**src/rtl/sift_pkg.sv**
```systemverilog
// rtl/sift_pkg.sv - coordinate widths, keypoint record and FSM encodings for the keypoint finder
package sift_pkg;

  function automatic int x_w(input int width);
    return $clog2(width);
  endfunction

  function automatic int y_w(input int height);
    return $clog2(height);
  endfunction

  function automatic int scale_w(input int num_layers);
    return $clog2(num_layers);
  endfunction

  // Fixed-width record for descriptor stages that collect keypoints across octaves.
  typedef struct packed {
    logic [7:0]  scale;
    logic [15:0] y;
    logic [15:0] x;
  } keypoint_t;

  localparam logic [2:0] ST_IDLE  = 3'd0;
  localparam logic [2:0] ST_FETCH = 3'd1;
  localparam logic [2:0] ST_EVAL  = 3'd2;
  localparam logic [2:0] ST_WRITE = 3'd3;
  localparam logic [2:0] ST_NEXT  = 3'd4;
  localparam logic [2:0] ST_DONE  = 3'd5;

endpackage

```
**src/rtl/multiscale_keypoint_finder_extremum_check.sv**
```systemverilog
// rtl/multiscale_keypoint_finder_extremum_check.sv - strict max/min test of a 3x3x3 cube centre
module extremum_check
  import sift_pkg::*;
#(
  parameter int BIT_DEPTH = 8
) (
  input  logic [27*BIT_DEPTH-1:0] cube,
  output logic                    is_max,
  output logic                    is_min
);

  logic signed [BIT_DEPTH-1:0] centre;
  logic signed [BIT_DEPTH-1:0] nb;

  // Cube is layer-major, row-major within a layer, so the centre is sample 13.
  always_comb begin
    centre = cube[13*BIT_DEPTH +: BIT_DEPTH];
    nb     = '0;
    is_max = 1'b1;
    is_min = 1'b1;
    for (int i = 0; i < 27; i++) begin
      if (i != 13) begin
        nb = cube[i*BIT_DEPTH +: BIT_DEPTH];
        if (nb >= centre) is_max = 1'b0;
        if (nb <= centre) is_min = 1'b0;
      end
    end
  end

endmodule

```
**src/rtl/multiscale_keypoint_finder.sv**
```systemverilog
// rtl/multiscale_keypoint_finder.sv - DoG scale-space extremum scanner; CONTRAST_THRESH_EN adds a |centre| gate
module multiscale_keypoint_finder
  import sift_pkg::*;
#(
  parameter int BIT_DEPTH       = 8,
  parameter int WIDTH           = 64,
  parameter int HEIGHT          = 64,
  parameter int NUM_LAYERS      = 3,
  parameter int READ_LATENCY    = 2,
  parameter int MAX_KEYPOINTS   = 256,
  parameter int CONTRAST_THRESH = 4
) (
  input  logic                                                 clk,
  input  logic                                                 rst_in,
  input  logic                                                 start,
  output logic [$clog2(WIDTH*HEIGHT)-1:0]                      dog_read_addr,
  input  logic [NUM_LAYERS*BIT_DEPTH-1:0]                      dog_data,
  output logic [$clog2(MAX_KEYPOINTS)-1:0]                     key_write_addr,
  output logic                                                 key_wea,
  output logic [scale_w(NUM_LAYERS)+y_w(HEIGHT)+x_w(WIDTH)-1:0] keypoint_out,
  output logic [$clog2(MAX_KEYPOINTS):0]                       keypoint_count,
  output logic                                                 overflow,
  output logic                                                 busy,
  output logic                                                 keypoints_done
);

  localparam int X_W        = x_w(WIDTH);
  localparam int Y_W        = y_w(HEIGHT);
  localparam int S_W        = scale_w(NUM_LAYERS);
  localparam int ADDR_W     = $clog2(WIDTH*HEIGHT);
  localparam int KEY_AW     = $clog2(MAX_KEYPOINTS);
  localparam int NS         = NUM_LAYERS - 2;
  localparam int LSB_W      = $clog2(NS + 1);
  localparam int FETCH_LAST = 8 + READ_LATENCY;
  localparam int FC_W       = $clog2(FETCH_LAST + 1);

  logic [2:0]        state_q, state_d;
  logic [X_W-1:0]    x_q, x_d;
  logic [Y_W-1:0]    y_q, y_d;
  logic [FC_W-1:0]   fc_q, fc_d;
  logic [NS-1:0]     flags_q, flags_d, flags_eval;
  logic [KEY_AW:0]   count_q, count_d;
  logic              overflow_q, overflow_d;
  logic signed [BIT_DEPTH-1:0] win_q [9][NUM_LAYERS];
  logic signed [BIT_DEPTH-1:0] win_d [9][NUM_LAYERS];
  logic [LSB_W-1:0]  lsb_idx;
  logic [S_W-1:0]    wr_scale;
  logic              count_full;
  int                tap;

  for (genvar s = 1; s <= NS; s++) begin : g_scale
    logic [27*BIT_DEPTH-1:0] cube;
    logic                    is_max;
    logic                    is_min;
    for (genvar j = 0; j < 3; j++) begin : g_layer
      for (genvar k = 0; k < 9; k++) begin : g_tap
        assign cube[(j*9+k)*BIT_DEPTH +: BIT_DEPTH] = win_q[k][s-1+j];
      end
    end
    extremum_check #(.BIT_DEPTH(BIT_DEPTH)) u_check (
      .cube   (cube),
      .is_max (is_max),
      .is_min (is_min)
    );
`ifdef CONTRAST_THRESH_EN
    logic [BIT_DEPTH:0] centre_ext;
    logic [BIT_DEPTH:0] centre_abs;
    assign centre_ext = {win_q[4][s][BIT_DEPTH-1], win_q[4][s]};
    assign centre_abs = centre_ext[BIT_DEPTH] ? ((BIT_DEPTH+1)'(0) - centre_ext) : centre_ext;
    assign flags_eval[s-1] = (is_max | is_min) && (centre_abs > (BIT_DEPTH+1)'(CONTRAST_THRESH));
`else
    assign flags_eval[s-1] = is_max | is_min;
`endif
  end

  always_comb begin
    lsb_idx = '0;
    for (int i = NS - 1; i >= 0; i--) begin
      if (flags_q[i]) lsb_idx = LSB_W'(i);
    end
  end

  assign wr_scale   = S_W'(lsb_idx) + S_W'(1);
  assign count_full = (count_q == (KEY_AW+1)'(MAX_KEYPOINTS));
  assign tap        = int'(fc_q) - READ_LATENCY;

  always_comb begin
    state_d    = state_q;
    x_d        = x_q;
    y_d        = y_q;
    fc_d       = fc_q;
    flags_d    = flags_q;
    count_d    = count_q;
    overflow_d = overflow_q;
    win_d      = win_q;
    case (state_q)
      ST_IDLE: begin
        if (start) begin
          state_d    = ST_FETCH;
          x_d        = X_W'(1);
          y_d        = Y_W'(1);
          fc_d       = '0;
          count_d    = '0;
          overflow_d = 1'b0;
        end
      end
      ST_FETCH: begin
        // Data for the tap issued READ_LATENCY cycles ago is on dog_data now.
        if (tap >= 0 && tap < 9) begin
          for (int l = 0; l < NUM_LAYERS; l++) begin
            win_d[tap[3:0]][l] = dog_data[l*BIT_DEPTH +: BIT_DEPTH];
          end
        end
        if (fc_q == FC_W'(FETCH_LAST)) begin
          fc_d    = '0;
          state_d = ST_EVAL;
        end else begin
          fc_d = fc_q + 1'b1;
        end
      end
      ST_EVAL: begin
        flags_d = flags_eval;
        state_d = (flags_eval == '0) ? ST_NEXT : ST_WRITE;
      end
      ST_WRITE: begin
        flags_d[lsb_idx] = 1'b0;
        if (count_full) overflow_d = 1'b1;
        else            count_d    = count_q + 1'b1;
        if (flags_d == '0) state_d = ST_NEXT;
      end
      ST_NEXT: begin
        if (x_q == X_W'(WIDTH - 2)) begin
          x_d = X_W'(1);
          if (y_q == Y_W'(HEIGHT - 2)) begin
            state_d = ST_DONE;
          end else begin
            y_d     = y_q + 1'b1;
            state_d = ST_FETCH;
          end
        end else begin
          x_d     = x_q + 1'b1;
          state_d = ST_FETCH;
        end
      end
      ST_DONE:  state_d = ST_IDLE;
      default:  state_d = ST_IDLE;
    endcase
  end

  always_ff @(posedge clk or posedge rst_in) begin
    if (rst_in) begin
      state_q    <= ST_IDLE;
      x_q        <= '0;
      y_q        <= '0;
      fc_q       <= '0;
      flags_q    <= '0;
      count_q    <= '0;
      overflow_q <= 1'b0;
      for (int k = 0; k < 9; k++) begin
        for (int l = 0; l < NUM_LAYERS; l++) begin
          win_q[k][l] <= '0;
        end
      end
    end else begin
      state_q    <= state_d;
      x_q        <= x_d;
      y_q        <= y_d;
      fc_q       <= fc_d;
      flags_q    <= flags_d;
      count_q    <= count_d;
      overflow_q <= overflow_d;
      win_q      <= win_d;
    end
  end

  always_comb begin
    dog_read_addr = '0;
    if (state_q == ST_FETCH && fc_q < FC_W'(9)) begin
      dog_read_addr = ADDR_W'((int'(y_q) + int'(fc_q) / 3 - 1) * WIDTH + int'(x_q) + int'(fc_q) % 3 - 1);
    end
  end

  assign key_wea        = (state_q == ST_WRITE) && !count_full;
  assign keypoint_out   = key_wea ? {wr_scale, y_q, x_q} : '0;
  assign key_write_addr = count_q[KEY_AW-1:0];
  assign keypoint_count = count_q;
  assign overflow       = overflow_q;
  assign busy           = (state_q == ST_FETCH) || (state_q == ST_EVAL) ||
                          (state_q == ST_WRITE) || (state_q == ST_NEXT);
  assign keypoints_done = (state_q == ST_DONE);

endmodule

```
**config.mk**
```make
export PLATFORM = asap7
export DESIGN_NAME = multiscale_keypoint_finder
export DESIGN_NICKNAME = d
export VERILOG_FILES = /design/src/rtl/sift_pkg.sv /design/src/rtl/multiscale_keypoint_finder_extremum_check.sv /design/src/rtl/multiscale_keypoint_finder.sv
export SDC_FILE = /design/constraint.sdc
export NUM_CORES = 1
export LEC_CHECK = 0
export ABC_AREA = 0
export BUFFER_PORTS_ARGS = -buffer_cell BUFx2_ASAP7_75t_R
export CAP_MARGIN = 20
export CORE_ASPECT_RATIO = 1.2
export CORE_UTILIZATION = 47
export CORNER = TC
export CTS_BUF_LIST = BUFx8_ASAP7_75t_R BUFx16f_ASAP7_75t_R
export CTS_CLUSTER_DIAMETER = 40
export DETAILED_ROUTE_END_ITERATION = 6
export PLACE_DENSITY_LB_ADDON = 0.3
export SLEW_MARGIN = 10
export SYNTH_ARGS = -nofsm -noshare
export SYNTH_HDL_FRONTEND = slang
export SYNTH_HIERARCHICAL = 1
export SYNTH_MINIMUM_KEEP_SIZE = 0
export SYNTH_SLANG_ARGS = --single-unit
```
**constraint.sdc**
```tcl
# times in ps, capacitances in fF
create_clock -name clk -period 1070 [get_ports clk]
set_input_delay 107 -clock clk [delete_from_list [all_inputs] [get_ports clk]]
set_output_delay 107 -clock clk [all_outputs]
set_load 0.5 [all_outputs]
```
# Word level (Yosys, flattened, before mapping)
# Index checks and enable logic that the tools add are counted.
totals:
  ff_bits: 245
  in_bits: 27
  output_inout_bits: 47
  wordCells: 222
classes:
  n_addsub: 10
  div: 2
  order_cmp: 57
  eq_ne: 15
  mux: 84
  n_bitwise: 2
  reduce_logical: 19
op_table:
  columns: ["operator", "n"]
  rows:
  - ["bitwise mux 216 bit", 3]
  - ["demux 24 bit (select 4 bit)", 3]
  - [">= comparator 8 bit", 26]
  - ["<= comparator 8 bit", 26]
  - ["2-to-1 mux 1 bit", 54]
  - ["divider 5 x 3 -> 32 bit (second input constant)", 1]
  - ["remainder unit 5 x 3 -> 32 bit (second input constant)", 1]
  - ["2-to-1 mux 24 bit", 1]
  - ["2-to-1 mux 6 bit", 4]
  - ["one-hot mux 6 bit (2 select lines)", 2]
  - ["2-to-1 mux 9 bit", 2]
  - ["one-hot mux 9 bit (2 select lines)", 1]
  - ["2-to-1 mux 16 bit", 1]
  - ["2-to-1 mux 3 bit", 5]
  - ["one-hot mux 3 bit (5 select lines)", 1]
  - ["2-to-1 mux 13 bit", 1]
  - ["adder 12 bit", 1]
  - ["adder 12 x 7 -> 12 bit", 1]
  - ["adder 6 x 1 -> 6 bit (second input constant)", 2]
  - ["== test 6 bit (second input constant)", 2]
  - ["2-to-1 mux 12 bit", 1]
  - ["!= test 2 bit (second input constant)", 6]
  - ["subtractor 12 x 2 -> 12 bit (second input constant)", 1]
  - ["adder 9 x 1 -> 9 bit (second input constant)", 1]
  - ["28 further kinds", 42]

# Logic depth before layout (Yosys ltp)
depth:
  ltp_word: 30
  mapped_depth: 16
  depth_no_buf: 14

# Modules after synthesis
# Netlist, hierarchy kept.
modules_own_cells:
  columns: ["mod", "n_inst", "cells_per_inst", "area_per_inst_um2", "seq_area_each_um2"]
  rows:
  - ["multiscale_keypoint_finder", 1, 1329, 184.554, 92.875]
  - ["extremum_check", 1, 750, 85.235, 0.000]

# Least setup slack after synthesis
# Ideal clock, no wire load.
synth_path:
  kind: "reg-to-output"
  start: "register fc_q[3]"
  end: "output port dog_read_addr[11]"
  t_arrival_ps: 517.1
  required_time_ps: 963.0
  slack_ps: 445.9
  path_stages_with_launch: 16
  n_path_buf: 2
  cell_sequence: "DFFASRHQNx1 BUFx2 BUFx3 NAND2x1 OA211x2 XNOR2x2 AND2x2 FAx1 AND4x1 OR2x2 AO31x2 NAND2x1 OA22x2 OR5x1 AND5x1 AO211x2"
synth_between:
  elab_chain_cells: 7
  elab_cells_between_ends: 10
  classes_between: "add/sub: 5; div: 2; order compare: 1; mux: 1; reduce/logical: 1"
synth_rtl:
  columns: ["item", "line", "rtl"]
  rows:
  - ["start, declared", "multiscale_keypoint_finder.sv:40", "logic [FC_W-1:0] fc_q, fc_d;"]
  - ["start signal, assigned", "multiscale_keypoint_finder.sv:155", "fc_q <= '0;"]
  - ["start signal, assigned", "multiscale_keypoint_finder.sv:168", "fc_q <= fc_d;"]
  - ["divider 5 x 3 -> 32 bit", "multiscale_keypoint_finder.sv:179", "dog_read_addr = ADDR_W'((int'(y_q) + int'(fc_q) / 3 - 1) * WIDTH + int'(x_q) + int'(fc_q) % 3 - 1);"]
  - ["adder 6 bit", "multiscale_keypoint_finder.sv:179", null]
  - ["subtractor 6 x 2 -> 6 bit", "multiscale_keypoint_finder.sv:179", null]
  - ["adder 12 x 7 -> 12 bit", "multiscale_keypoint_finder.sv:179", null]
  - ["adder 12 bit", "multiscale_keypoint_finder.sv:179", null]
  - ["subtractor 12 x 2 -> 12 bit", "multiscale_keypoint_finder.sv:179", null]
  - ["2-to-1 mux 12 bit *", "multiscale_keypoint_finder.sv:178", "if (state_q == ST_FETCH && fc_q < FC_W'(9)) begin"]
  - ["end, declared", "multiscale_keypoint_finder.sv:16", "output logic [$clog2(WIDTH*HEIGHT)-1:0] dog_read_addr,"]
# Mark *: on every way between the ends. The rest lies on a longest branch, timed or not.

# Worst setup path after layout
layout_path:
  start: "register fc_q[1]"
  end: "output port dog_read_addr[11]"
# The elaborated chain is that of the path after synthesis.

==> results.py <==
metrics = {
    "synth": {
        "async_flop_share": 1.00,
        "yosysTopAreaCell": "DFFASRHQNx1",
        "syn-instance-count": 2079,
        "synth_ff_type": "DFFASRHQNx1",
        "avgSynthCellArea_um2": 0.130,
        "synth_area_um2": 270,
        "synth_area_leaders": "DFFASRHQNx1, NAND2x1, OA21x2",
        "yosysSeqAreaShare": 0.344,
        "post-synth-top-count-cell": "INVx1",
        "synth_cell_types": 55,
        "synth_warnings": 33,
        "synth_seq_cells": 245,
        "synthTopCellsByCount": "INVx1, NAND2x1, OA21x2",
        "yosys.area.top_type_share": 0.344,
    },
    "global_routing": {
        "track_usage": 0.108,
        "gr-total-overflow": 0,
        "grt_max_degree": 109,
        "grt_pass1_wl_um": 9320,
        "grt_pass1_vias": 17000,
    },
    "clock_tree": {
        "cts_setup_buffers": 0,
        "postCtsHoldBufs": 0,
        "ctsLongestPathBuffers": 3,
        "cts_sinks": 245,
        "clock_latency_ps": 88,
        "clk_pin_slew_ps": 16,
        "htreeDepth": 1,
        "cts_tree": "done",
        "cts_resized": 0,
        "cts_buffers": 16,
        "clk_root_buffer_cell": "BUFx8",
    },
    "critical_path": {
        "path_class": "register to output pin",
        "worstPathMaxFanout": 27,
        "required_ps": 963,
        "crit_slowest_cell": "DFFASRHQNx1",
        "crit_path_start_kind": "register",
        "regToRegSetupSlack_ps": 397,
        "cp.arrival_ps": 735,
        "cp-end-kind": "output pin",
        "path_cells": "INVx1 -> AO21x1 -> OA211x2 -> XNOR2x2 -> AND2x2 -> FAx1 -> AND4x1 -> OR2x2 -> AO31x2 -> NAND2x1 -> OA22x2 -> OR5x1 -> AND5x1 -> AO211x2 -> BUFx2",
        "critPathMaxStageDelay_ps": 143,
    },
    "power_and_ir_drop": {
        "p_per_area_nw_per_um2": 7700,
        "leakagePower_nw": 187,
        "finalPower_mw": 2.20,
        "max-vdd-ir-drop_v": 0.00421,
    },
    "floorplanning": {
        "fp.dieArea_um2": 674,
        "initial_core_util": 0.477,
        "dieHeight_um": 28.2,
        "io_pins": 74,
        "coreArea_um2": 565,
        "row_count": 96,
        "die_w_um": 23.9,
    },
    "sta": {
        "rsz0062_at_grt": "no",
        "max_freq_ghz": 1.19,
        "setup_viol_count_final": 0,
        "fin_tns_setup_ps": 0,
        "tightestPinTransition_ps": 253,
        "slew_viol_final": 0,
        "period_share": 0.787,
        "maxSlewHeadroom": 0.210,
        "finClkSkew_ps": 9.47,
        "hold_viol_final": 0,
        "period_minus_slack_ps": 842,
    },
    "drt": {
        "postRouteAntennaNets": 0,
        "route.detailed.drc": 0,
        "dr_wl_m3_um": 3270,
        "wl_m2_um": 2200,
        "drtIter0Drc": 351,
        "dr_wl_m4_um": 599,
        "routedWlPerCell_um": 2.49,
        "vias": 19000,
        "drt-total-wl_um": 6160,
        "via_per_inst": 7.67,
        "first_pass_iters": 4,
    },
    "place": {
        "place_area_um2": 280,
        "port_buffers": 72,
        "dp_hpwl_um": 4110,
        "gp_congestion": 0.604,
        "placed_cells": 2447,
    },
    "final_layout": {
        "fillerInstances": 2894,
        "final_cells": 2473,
        "multi_input_area_um2": 148,
        "final_util": 0.505,
        "nets": 2302,
        "diodes": 0,
        "drive_gt1_frac": 0.328,
        "seq_area_um2": 92.9,
        "syn_to_final_growth_pct": 5.82,
        "final_area_um2": 285,
    },
    "status": {
        "outcome": "completed",
    },
    "worst_hold_path": {
        "hold_path.class": "input pin to asynchronous set/reset pin",
    },
    "job": {
        "drv_cap": 0,
    },
}
==> critical path: cells and delay by family (launching register included) <==
family | cells | cell delay, ps
simple gates | 6 | 177
compound gates | 5 | 160
flops | 1 | 143
buf+inv | 2 | 103
fa+ha+maj | 1 | 32
xor+xnor | 1 | 31
==> cells in the final DEF, fill, tap and decap left out, types with 38 or more instances in the layout <==
| master | netlist | routed |
|---|---|---|
| OAI21x1 | 38 | 38 |
| OR4x1 | 43 | 43 |
| XNOR2x2 | 67 | 67 |
| INVx1 | 336 | 334 |
| MAJx2 | 58 | 58 |
| XOR2x2 | 75 | 75 |
| AO21x1 | 39 | 39 |
| NAND2x1 | 300 | 300 |
| OR3x1 | 39 | 39 |
| AND2x2 | 68 | 68 |
| DFFASRHQNx1 | 245 | 245 |
| NOR2x1 | 40 | 40 |
| OA21x2 | 255 | 255 |
| TIEHIx1 | 1 | 245 |
| BUFx2 | 128 | 72 |
==> flip-flops by register name (all words and copies together) (netlist names) <==
name            cells
keypoint_count      9
state_q             3
fc_q                4
y_q                 6
x_q                 6
g_scale.cube      216
overflow            1
==> per-stage QoR <==
stage,hold slack (ps),worst slack [ps]
6_report,41.1,228
5_1_grt,41.0,202
4_1_cts,41.8,230
3_5_place_dp,70.1,325
3_3_place_gp,70.3,336
2_1_floorplan,69.0,288
==> metal layers <==
metal	GRT usage	part of all wire	vias up
M1	-	-	6933
M2	0.249	0.36	10900
M3	0.242	0.53	1096
M4	0.0184	0.097	82
M5	0.0129	0.015	2
M6	0	0.00049	0
M7	0	0	-
==> cell families after synthesis <==
| logic type | synth area share |
|---|---|
| xor gates and xnor gates | 0.0909 |
| other | 0.000324 |
| adders and majority gates | 0.0297 |
| buffers and inverters | 0.106 |
| and+or+nand+nor | 0.207 |
| AOI/OAI and AO/OA | 0.222 |
| DFF | 0.344 |
==> final cells by class <==
type / instances / area share
Timing Repair Buffer: 93 / 0.0250
Sequential cell: 245 / 0.325
Inverter: 342 / 0.0531
Tap cell: 192 / 0.0196
Tie cell: 246 / 0.0377
Clock inverter: 7 / 0.00163
Clock buffer: 19 / 0.0188
Multi-Input combinational cell: 1329 / 0.519
==> final timing paths <==
kind / startpoint / endpoint / cells past startpoint
setup / recovery: fc_q[1]$_DFFE_PP0P_ / dog_read_addr[11] / 15
max in group asynchronous: rst_in / g_scale[1].cube[22]$_DFFE_PP0P_ / 4
setup reg to reg: g_scale[1].cube[106]$_DFFE_PP0P_ / state_q[1]$_DFFE_PP0P_ / 13
hold / removal: rst_in / g_scale[1].cube[106]$_DFFE_PP0P_ / 2
min in group clk: dog_data[6] / g_scale[1].cube[70]$_DFFE_PP0P_ / 2
hold reg to reg: g_scale[1].cube[27]$_DFFE_PP0P_ / g_scale[1].cube[27]$_DFFE_PP0P_ / 2
==> power by group <==
| group | switching (mW) | internal [mW] | total (mW) | leakage, nW |
|---|---|---|---|---|
| registers | 0.115 | 0.443 | 0.558 | 44.0 |
| clock network | 0.101 | 0.108 | 0.208 | 8.82 |
| logic | 0.682 | 0.751 | 1.43 | 134 |
(Power assumes the default switching activity.)
